## config.mk

```make
export PLATFORM = asap7
export DESIGN_NAME = mips_regfile_wb_flat
export DESIGN_NICKNAME = d
export VERILOG_FILES = /design/src/rtl/mips_regfile_wb_if.sv /design/src/rtl/mips_regfile_wb.sv /design/src/flat_wrapper.sv
export SDC_FILE = /design/constraint.sdc
export NUM_CORES = 2
export LEC_CHECK = 0
export ABC_CLOCK_PERIOD_IN_PS = 552
export BUFFER_PORTS_ARGS = -buffer_cell BUFx2_ASAP7_75t_R
export CAP_MARGIN = 20
export CELL_PAD_IN_SITES_DETAIL_PLACEMENT = 1
export CELL_PAD_IN_SITES_GLOBAL_PLACEMENT = 2
export CORE_ASPECT_RATIO = 1.2
export CORE_UTILIZATION = 40
export CORNER = WC
export CTS_BUF_LIST = BUFx2_ASAP7_75t_R
export DETAILED_ROUTE_END_ITERATION = 10
export GPL_TIMING_DRIVEN = 0
export HOLD_SLACK_MARGIN = 10.0
export PLACE_DENSITY = 0.83
export SETUP_SLACK_MARGIN = 10.0
export SLEW_MARGIN = 10
export SYNTH_ARGS = -nofsm -noshare
export SYNTH_HDL_FRONTEND = slang
export SYNTH_SLANG_ARGS = --single-unit
```

## constraint.sdc

```tcl
# times in ps, capacitances in fF
create_clock -name clk -period 552 [get_ports clk]
set_input_delay 27.6 -clock clk [delete_from_list [all_inputs] [get_ports clk]]
set_output_delay 27.6 -clock clk [all_outputs]
set_load 1 [all_outputs]
```

## src/rtl/mips_regfile_wb_if.sv

```systemverilog
`default_nettype none
// ==========================================================================
// mips_regfile_wb_if : instruction/operand/result bus of the register file
// Revision 1.0
// ==========================================================================
interface mips_regfile_wb_if #(
  parameter int DW = 32,
  parameter int AW = 5
);
  logic [31:0]   ins_mem;
  logic          ins_valid;
  logic [DW-1:0] ALU_result;
  logic [DW-1:0] read_data1;
  logic [DW-1:0] read_data2;
  logic          wb_pending;
  logic [AW-1:0] wb_addr;
  logic [AW-1:0] dbg_addr;
  logic [DW-1:0] dbg_data;

  modport slave (
    input  ins_mem, ins_valid, ALU_result, dbg_addr,
    output read_data1, read_data2, wb_pending, wb_addr, dbg_data
  );

  modport master (
    output ins_mem, ins_valid, ALU_result, dbg_addr,
    input  read_data1, read_data2, wb_pending, wb_addr, dbg_data
  );
endinterface
`default_nettype wire

```

## src/rtl/mips_regfile_wb.sv

```systemverilog
`default_nettype none
// ==========================================================================
// mips_regfile_wb : 32x32 MIPS register file with one-entry bypassed write-back
// Revision 1.0
// ==========================================================================
module mips_regfile_wb #(
  parameter int NREGS = 32,
  parameter int DW    = 32
) (
  input  wire logic         clk,
  input  wire logic         rst,
  mips_regfile_wb_if.slave  bus
);
  localparam int AW = $clog2(NREGS);

  logic [5:0]    opcode;
  logic [AW-1:0] rs;
  logic [AW-1:0] rt;
  logic [AW-1:0] rd;
  logic [AW-1:0] dest;

  logic [DW-1:0] regs [NREGS];
  logic          wb_valid_q;
  logic [AW-1:0] wb_dest_q;

  logic [DW-1:0] rdata1;
  logic [DW-1:0] rdata2;
  logic [DW-1:0] dbg_rdata;
  logic          unused_ins;

  assign opcode = bus.ins_mem[31:26];
  assign rs     = bus.ins_mem[25:21];
  assign rt     = bus.ins_mem[20:16];
  assign rd     = bus.ins_mem[15:11];
  assign unused_ins = ^bus.ins_mem[10:0];

  // R-type retires into rd, every other format into rt
  assign dest = (opcode == 6'd0) ? rd : rt;

  always_ff @(posedge clk) begin
    if (!rst) begin
      wb_valid_q <= 1'b0;
      wb_dest_q  <= '0;
    end else begin
      wb_valid_q <= bus.ins_valid && (dest != '0);
      wb_dest_q  <= dest;
    end
  end

  // Retire uses the entry captured last cycle; $0 is excluded at capture
  always_ff @(posedge clk) begin
    if (!rst) begin
      for (int i = 0; i < NREGS; i++) begin
        regs[i] <= '0;
      end
    end else if (wb_valid_q && (wb_dest_q != '0)) begin
      regs[wb_dest_q] <= bus.ALU_result;
    end
  end

  always_comb begin
    rdata1 = '0;
    rdata2 = '0;
    if (rst && (rs != '0)) begin
      rdata1 = (wb_valid_q && (wb_dest_q == rs)) ? bus.ALU_result : regs[rs];
    end
    if (rst && (rt != '0)) begin
      rdata2 = (wb_valid_q && (wb_dest_q == rt)) ? bus.ALU_result : regs[rt];
    end
  end

  always_comb begin
    dbg_rdata = '0;
    if (rst && (bus.dbg_addr != '0)) begin
      dbg_rdata = regs[bus.dbg_addr];
    end
  end

  assign bus.read_data1 = rdata1;
  assign bus.read_data2 = rdata2;
  assign bus.dbg_data   = dbg_rdata;
  assign bus.wb_pending = wb_valid_q;
  assign bus.wb_addr    = wb_dest_q;
endmodule
`default_nettype wire

```

## src/flat_wrapper.sv

```systemverilog
// flat-port wrapper written by rule: the top's interface ports become plain ports
module mips_regfile_wb_flat 
#(
  parameter int NREGS = 32,
  parameter int DW    = 32
)
  (clk, rst, bus_ins_mem, bus_ins_valid, bus_ALU_result, bus_dbg_addr, bus_read_data1, bus_read_data2, bus_wb_pending, bus_wb_addr, bus_dbg_data);
  mips_regfile_wb_if #(.DW(DW), .AW(5)) bus_i ();
  input  wire logic clk;
  input  wire logic rst;
  input wire logic [$bits(bus_i.ins_mem)-1:0] bus_ins_mem;
  input wire logic [$bits(bus_i.ins_valid)-1:0] bus_ins_valid;
  input wire logic [$bits(bus_i.ALU_result)-1:0] bus_ALU_result;
  input wire logic [$bits(bus_i.dbg_addr)-1:0] bus_dbg_addr;
  output wire logic [$bits(bus_i.read_data1)-1:0] bus_read_data1;
  output wire logic [$bits(bus_i.read_data2)-1:0] bus_read_data2;
  output wire logic [$bits(bus_i.wb_pending)-1:0] bus_wb_pending;
  output wire logic [$bits(bus_i.wb_addr)-1:0] bus_wb_addr;
  output wire logic [$bits(bus_i.dbg_data)-1:0] bus_dbg_data;
  assign bus_i.ins_mem = bus_ins_mem;
  assign bus_i.ins_valid = bus_ins_valid;
  assign bus_i.ALU_result = bus_ALU_result;
  assign bus_i.dbg_addr = bus_dbg_addr;
  assign bus_read_data1 = bus_i.read_data1;
  assign bus_read_data2 = bus_i.read_data2;
  assign bus_wb_pending = bus_i.wb_pending;
  assign bus_wb_addr = bus_i.wb_addr;
  assign bus_dbg_data = bus_i.dbg_data;
  mips_regfile_wb #(.NREGS(NREGS), .DW(DW)) u_core (.clk(clk), .rst(rst), .bus(bus_i));
endmodule
```

==> results.md <==
- Synthesized cell area: 0.00103 sq mm
- CP delay by family, top: simple AND/OR/NAND/NOR gates
- Unrepaired setup endpoints after global routing: yes
- Routed len/inst: 6.83 um
- WHS Endpoint: u_core.bus.wb_addr[2]
- Warnings from Yosys: 1
- Final setup viols: 1,054
- Crit start category: register
- Die Span Y: 57.6 um
- Iter 0 DRT Violations: 4,538
- Routed vias/inst: 11.3
- WL M3: 29.4 mm
- Die ar.: 0.00279 sq mm
- Cts bufs inserted: 199
- Grt ovf: 0
- R2R Path Start: u_core.bus.wb_pending
- Nets: 10,400
- Post-Synthesis Cells: 9,430
- N_diodes: 0
- Final HPWL DP: 55.1 mm
- Setup Crit Path Kind: reg -> out
- Most common cell in the netlist: AO21x1
- WHS Path Cells: 12
- Leak: 14.9 uW
- Clock skew: 58.5 ps
- CP Capture Type: primary output
- Pre-CTS WS: -259 ps
- I/O pin count: 174
- Fin crit period: 892 ps
- Average size of a mapped cell: 0.109 sq um
- Post-synth top flop: DFFHQNx1
- Pre-antenna DRT Iters: 8
- Hold_sp: bus_ins_mem[30]
- Yosys top cell by area: DFFHQNx1
- Layout cell share with drive strength beyond 1: 37.5%
- Buffers on Ports: 155
- Worst-Margin Slew: 297 ps
- First-pass GRT wire length: 90.8 mm
- Bufs and invs on worst path: 3
- CP arrival: 864 ps
- Final setup margin: -340 ps
- Worst R2R Path Depth: 12
- Final ANT Viol Nets: 0
- Slowest-stage cell, CP: DFFHQNx1
- Register bit total from synthesis: 998
- Cell Count, Final, Fillers Out: 11,000
- Required time worst endpoint: 524 ps
- P&R area growth vs syn: 9.77%
- Clock root buffer: BUFx2
- WL M2: 17.2 mm
- Pwr Density: 3510 mW/mm^2
- M4 WL post-DR: 15.9 mm
- Fillers: 18,100
- Total nets after synthesis: 9,502
- Final hold violation count: 0
- Clock Pin Slew Worst Setup and Hold Paths: 42 ps
- Final period utilization: 162%
- Synth top area cells: DFFHQNx1, OA211x2, AO21x1, NAND2x1, AND3x1
- DRT Wirelength: 75.0 mm
- GPL Wtd Cong: 0.877
- Fmax: 1.12 GHz
- Via count: 124,000
- Status: complete, but fails checks
- # placed instances: 10,100
- Peak VDD IR: 1.22 mV
- Initial Util: 40.3%
- Max cap viols: 0
- Worst hold path type: in -> reg
- Synth top cells by count: AO21x1, NAND2x1, AND3x1, OA211x2, INVx1
- Max Transition Viols Final: 0
- # clock sinks: 998
- Later-pin clock latency in the skew report: 307 ps
- Post-synthesis sequential area ratio: 28.2%
- Crit Path Max Fanout: 8
- Largest net degree at the start of global routing: 15
- Critical path cell sequence: XNOR2x2 > OR4x1 > OR3x1 > BUFx6f > AND2x6 > BUFx6f > AND4x1 > AO22x2 > BUFx6f
- CTS max path bufs: 4
- Setup slack, reg-to-reg: -123 ps
- Vias in the first global route: 95,200
- Failing checks: setup timing
- FF-to-FF End: u_core.regs[23][26]
- Max_slew headroom: 7.28%
- Die width: 48.4 um
- CTS H-Tree Depth: 4
- CP most frequent cell: BUFx6f
- CP max stage delay: 115 ps
- CORE AREA: 0.00256 sq mm
- Global router's overall resource usage: 30.4%
- DRC viols: 0
- Synth top area share: 28.2%
- FP Rows: 205
- Synth async-reset ratio: 0%
- CTS tree: built
- Synth cell types: 41
[how the worst max path moves through the flow]
| stage | start | end | slack (ps) | cells after the start |
|---|---|---|---|---|
| final | u_core.bus.wb_addr[3] | bus_read_data2[19] | -340 | 9 |
| after global routing | u_core.bus.wb_addr[0] | bus_read_data2[4] | -334 | 10 |
| after CTS | u_core.bus.wb_addr[3] | bus_read_data2[23] | -301 | 9 |
| after detailed placement | bus_ins_mem[19] | bus_read_data2[30] | -259 | 10 |
| after global placement | bus_ins_mem[19] | bus_read_data2[30] | -265 | 10 |
| after floorplan | u_core.bus.wb_addr[0] | bus_read_data2[14] | 79 | 9 |
[registers in the layout, summed over array words and instances, names as in the netlist]
register	count
u_core.bus.wb_pending	1
u_core.regs	992
u_core.bus.wb_addr	5
[kinds of logic after synthesis]
family	after synthesis	synth area share [%]
AOI/OAI and AO/OA	3117	31.7
and+or+nand+nor	3232	27.6
xor gates and xnor gates	6	0.0975
DFF	998	28.2
buffers and inverters	2077	12.4
[routing by layer]
layer	part of all wire [%]	global-route usage [%]	vias to the layer above
M1	-	-	34700
M2	23	48.9	64400
M3	39	52.2	18300
M4	21	24.4	5610
M5	15	26.4	822
M6	1.3	0.805	121
M7	0.56	0.988	-
[placed cells by master (no fill, tap or decap), types with 141 or more instances in the layout]
master	count
AND2x2	225
AND3x1	1151
AO21x1	1434
BUFx2	1669
BUFx3	265
DFFHQNx1	996
INVx1	1000
NAND2x1	1170
NOR2x1	141
OA211x2	1176
OA21x2	223
OR3x1	360
[report_power, final]
part | total, uW | switching, uW | internal, uW
clock network | 1160 | 751 | 404
registers | 1690 | 5.22 | 1680
logic | 1120 | 740 | 371
total | 3970 | 1500 | 2460
[area by class of cell]
class | count | area, sq um | area share (%)
buffer | 1018 | 83.1 | 7.34
timing repair buffer | 761 | 59.6 | 5.27
inverter | 1013 | 44.6 | 3.94
sequential | 998 | 291 | 25.7
clock inverter | 49 | 2.99 | 0.264
tap | 513 | 15.0 | 1.32
clock buffer | 274 | 20.0 | 1.76
multi-input combinational | 6355 | 616 | 54.4
[through the flow]
step                util, %  total power, uW  area (sq um)  TNS [ps]  hold slack, ps
floorplan                 -             2350          1030         0            40.3
global placement       41.3             2740          1060    -17794            95.2
detailed placement     41.3             2740          1060    -17749            94.7
CTS                    43.9             3800          1120    -45919            10.7
global route           44.2             3920          1130    -57379            10.5
finish                 44.2             3970          1130    -73072            10.8
[tightest hold or removal path, delay by kind of cell]
family	cells	cell delay, ps
and+or+nand+nor	4	100
buffers and inverters	7	188
AOI/OAI and AO/OA	1	26
[what timing repair did]
action / 4_1_cts / 5_1_grt
gates cloned: 0 / 7
gates resized for setup: 265 / 136
pin swaps: 230 / 105
endpoints found under the hold margin: 998 / 36
endpoints found under the setup margin: 901 / 1068
setup buffers: 131 / 34
hold buffers: 415 / 17
(Power assumes the default switching activity.)
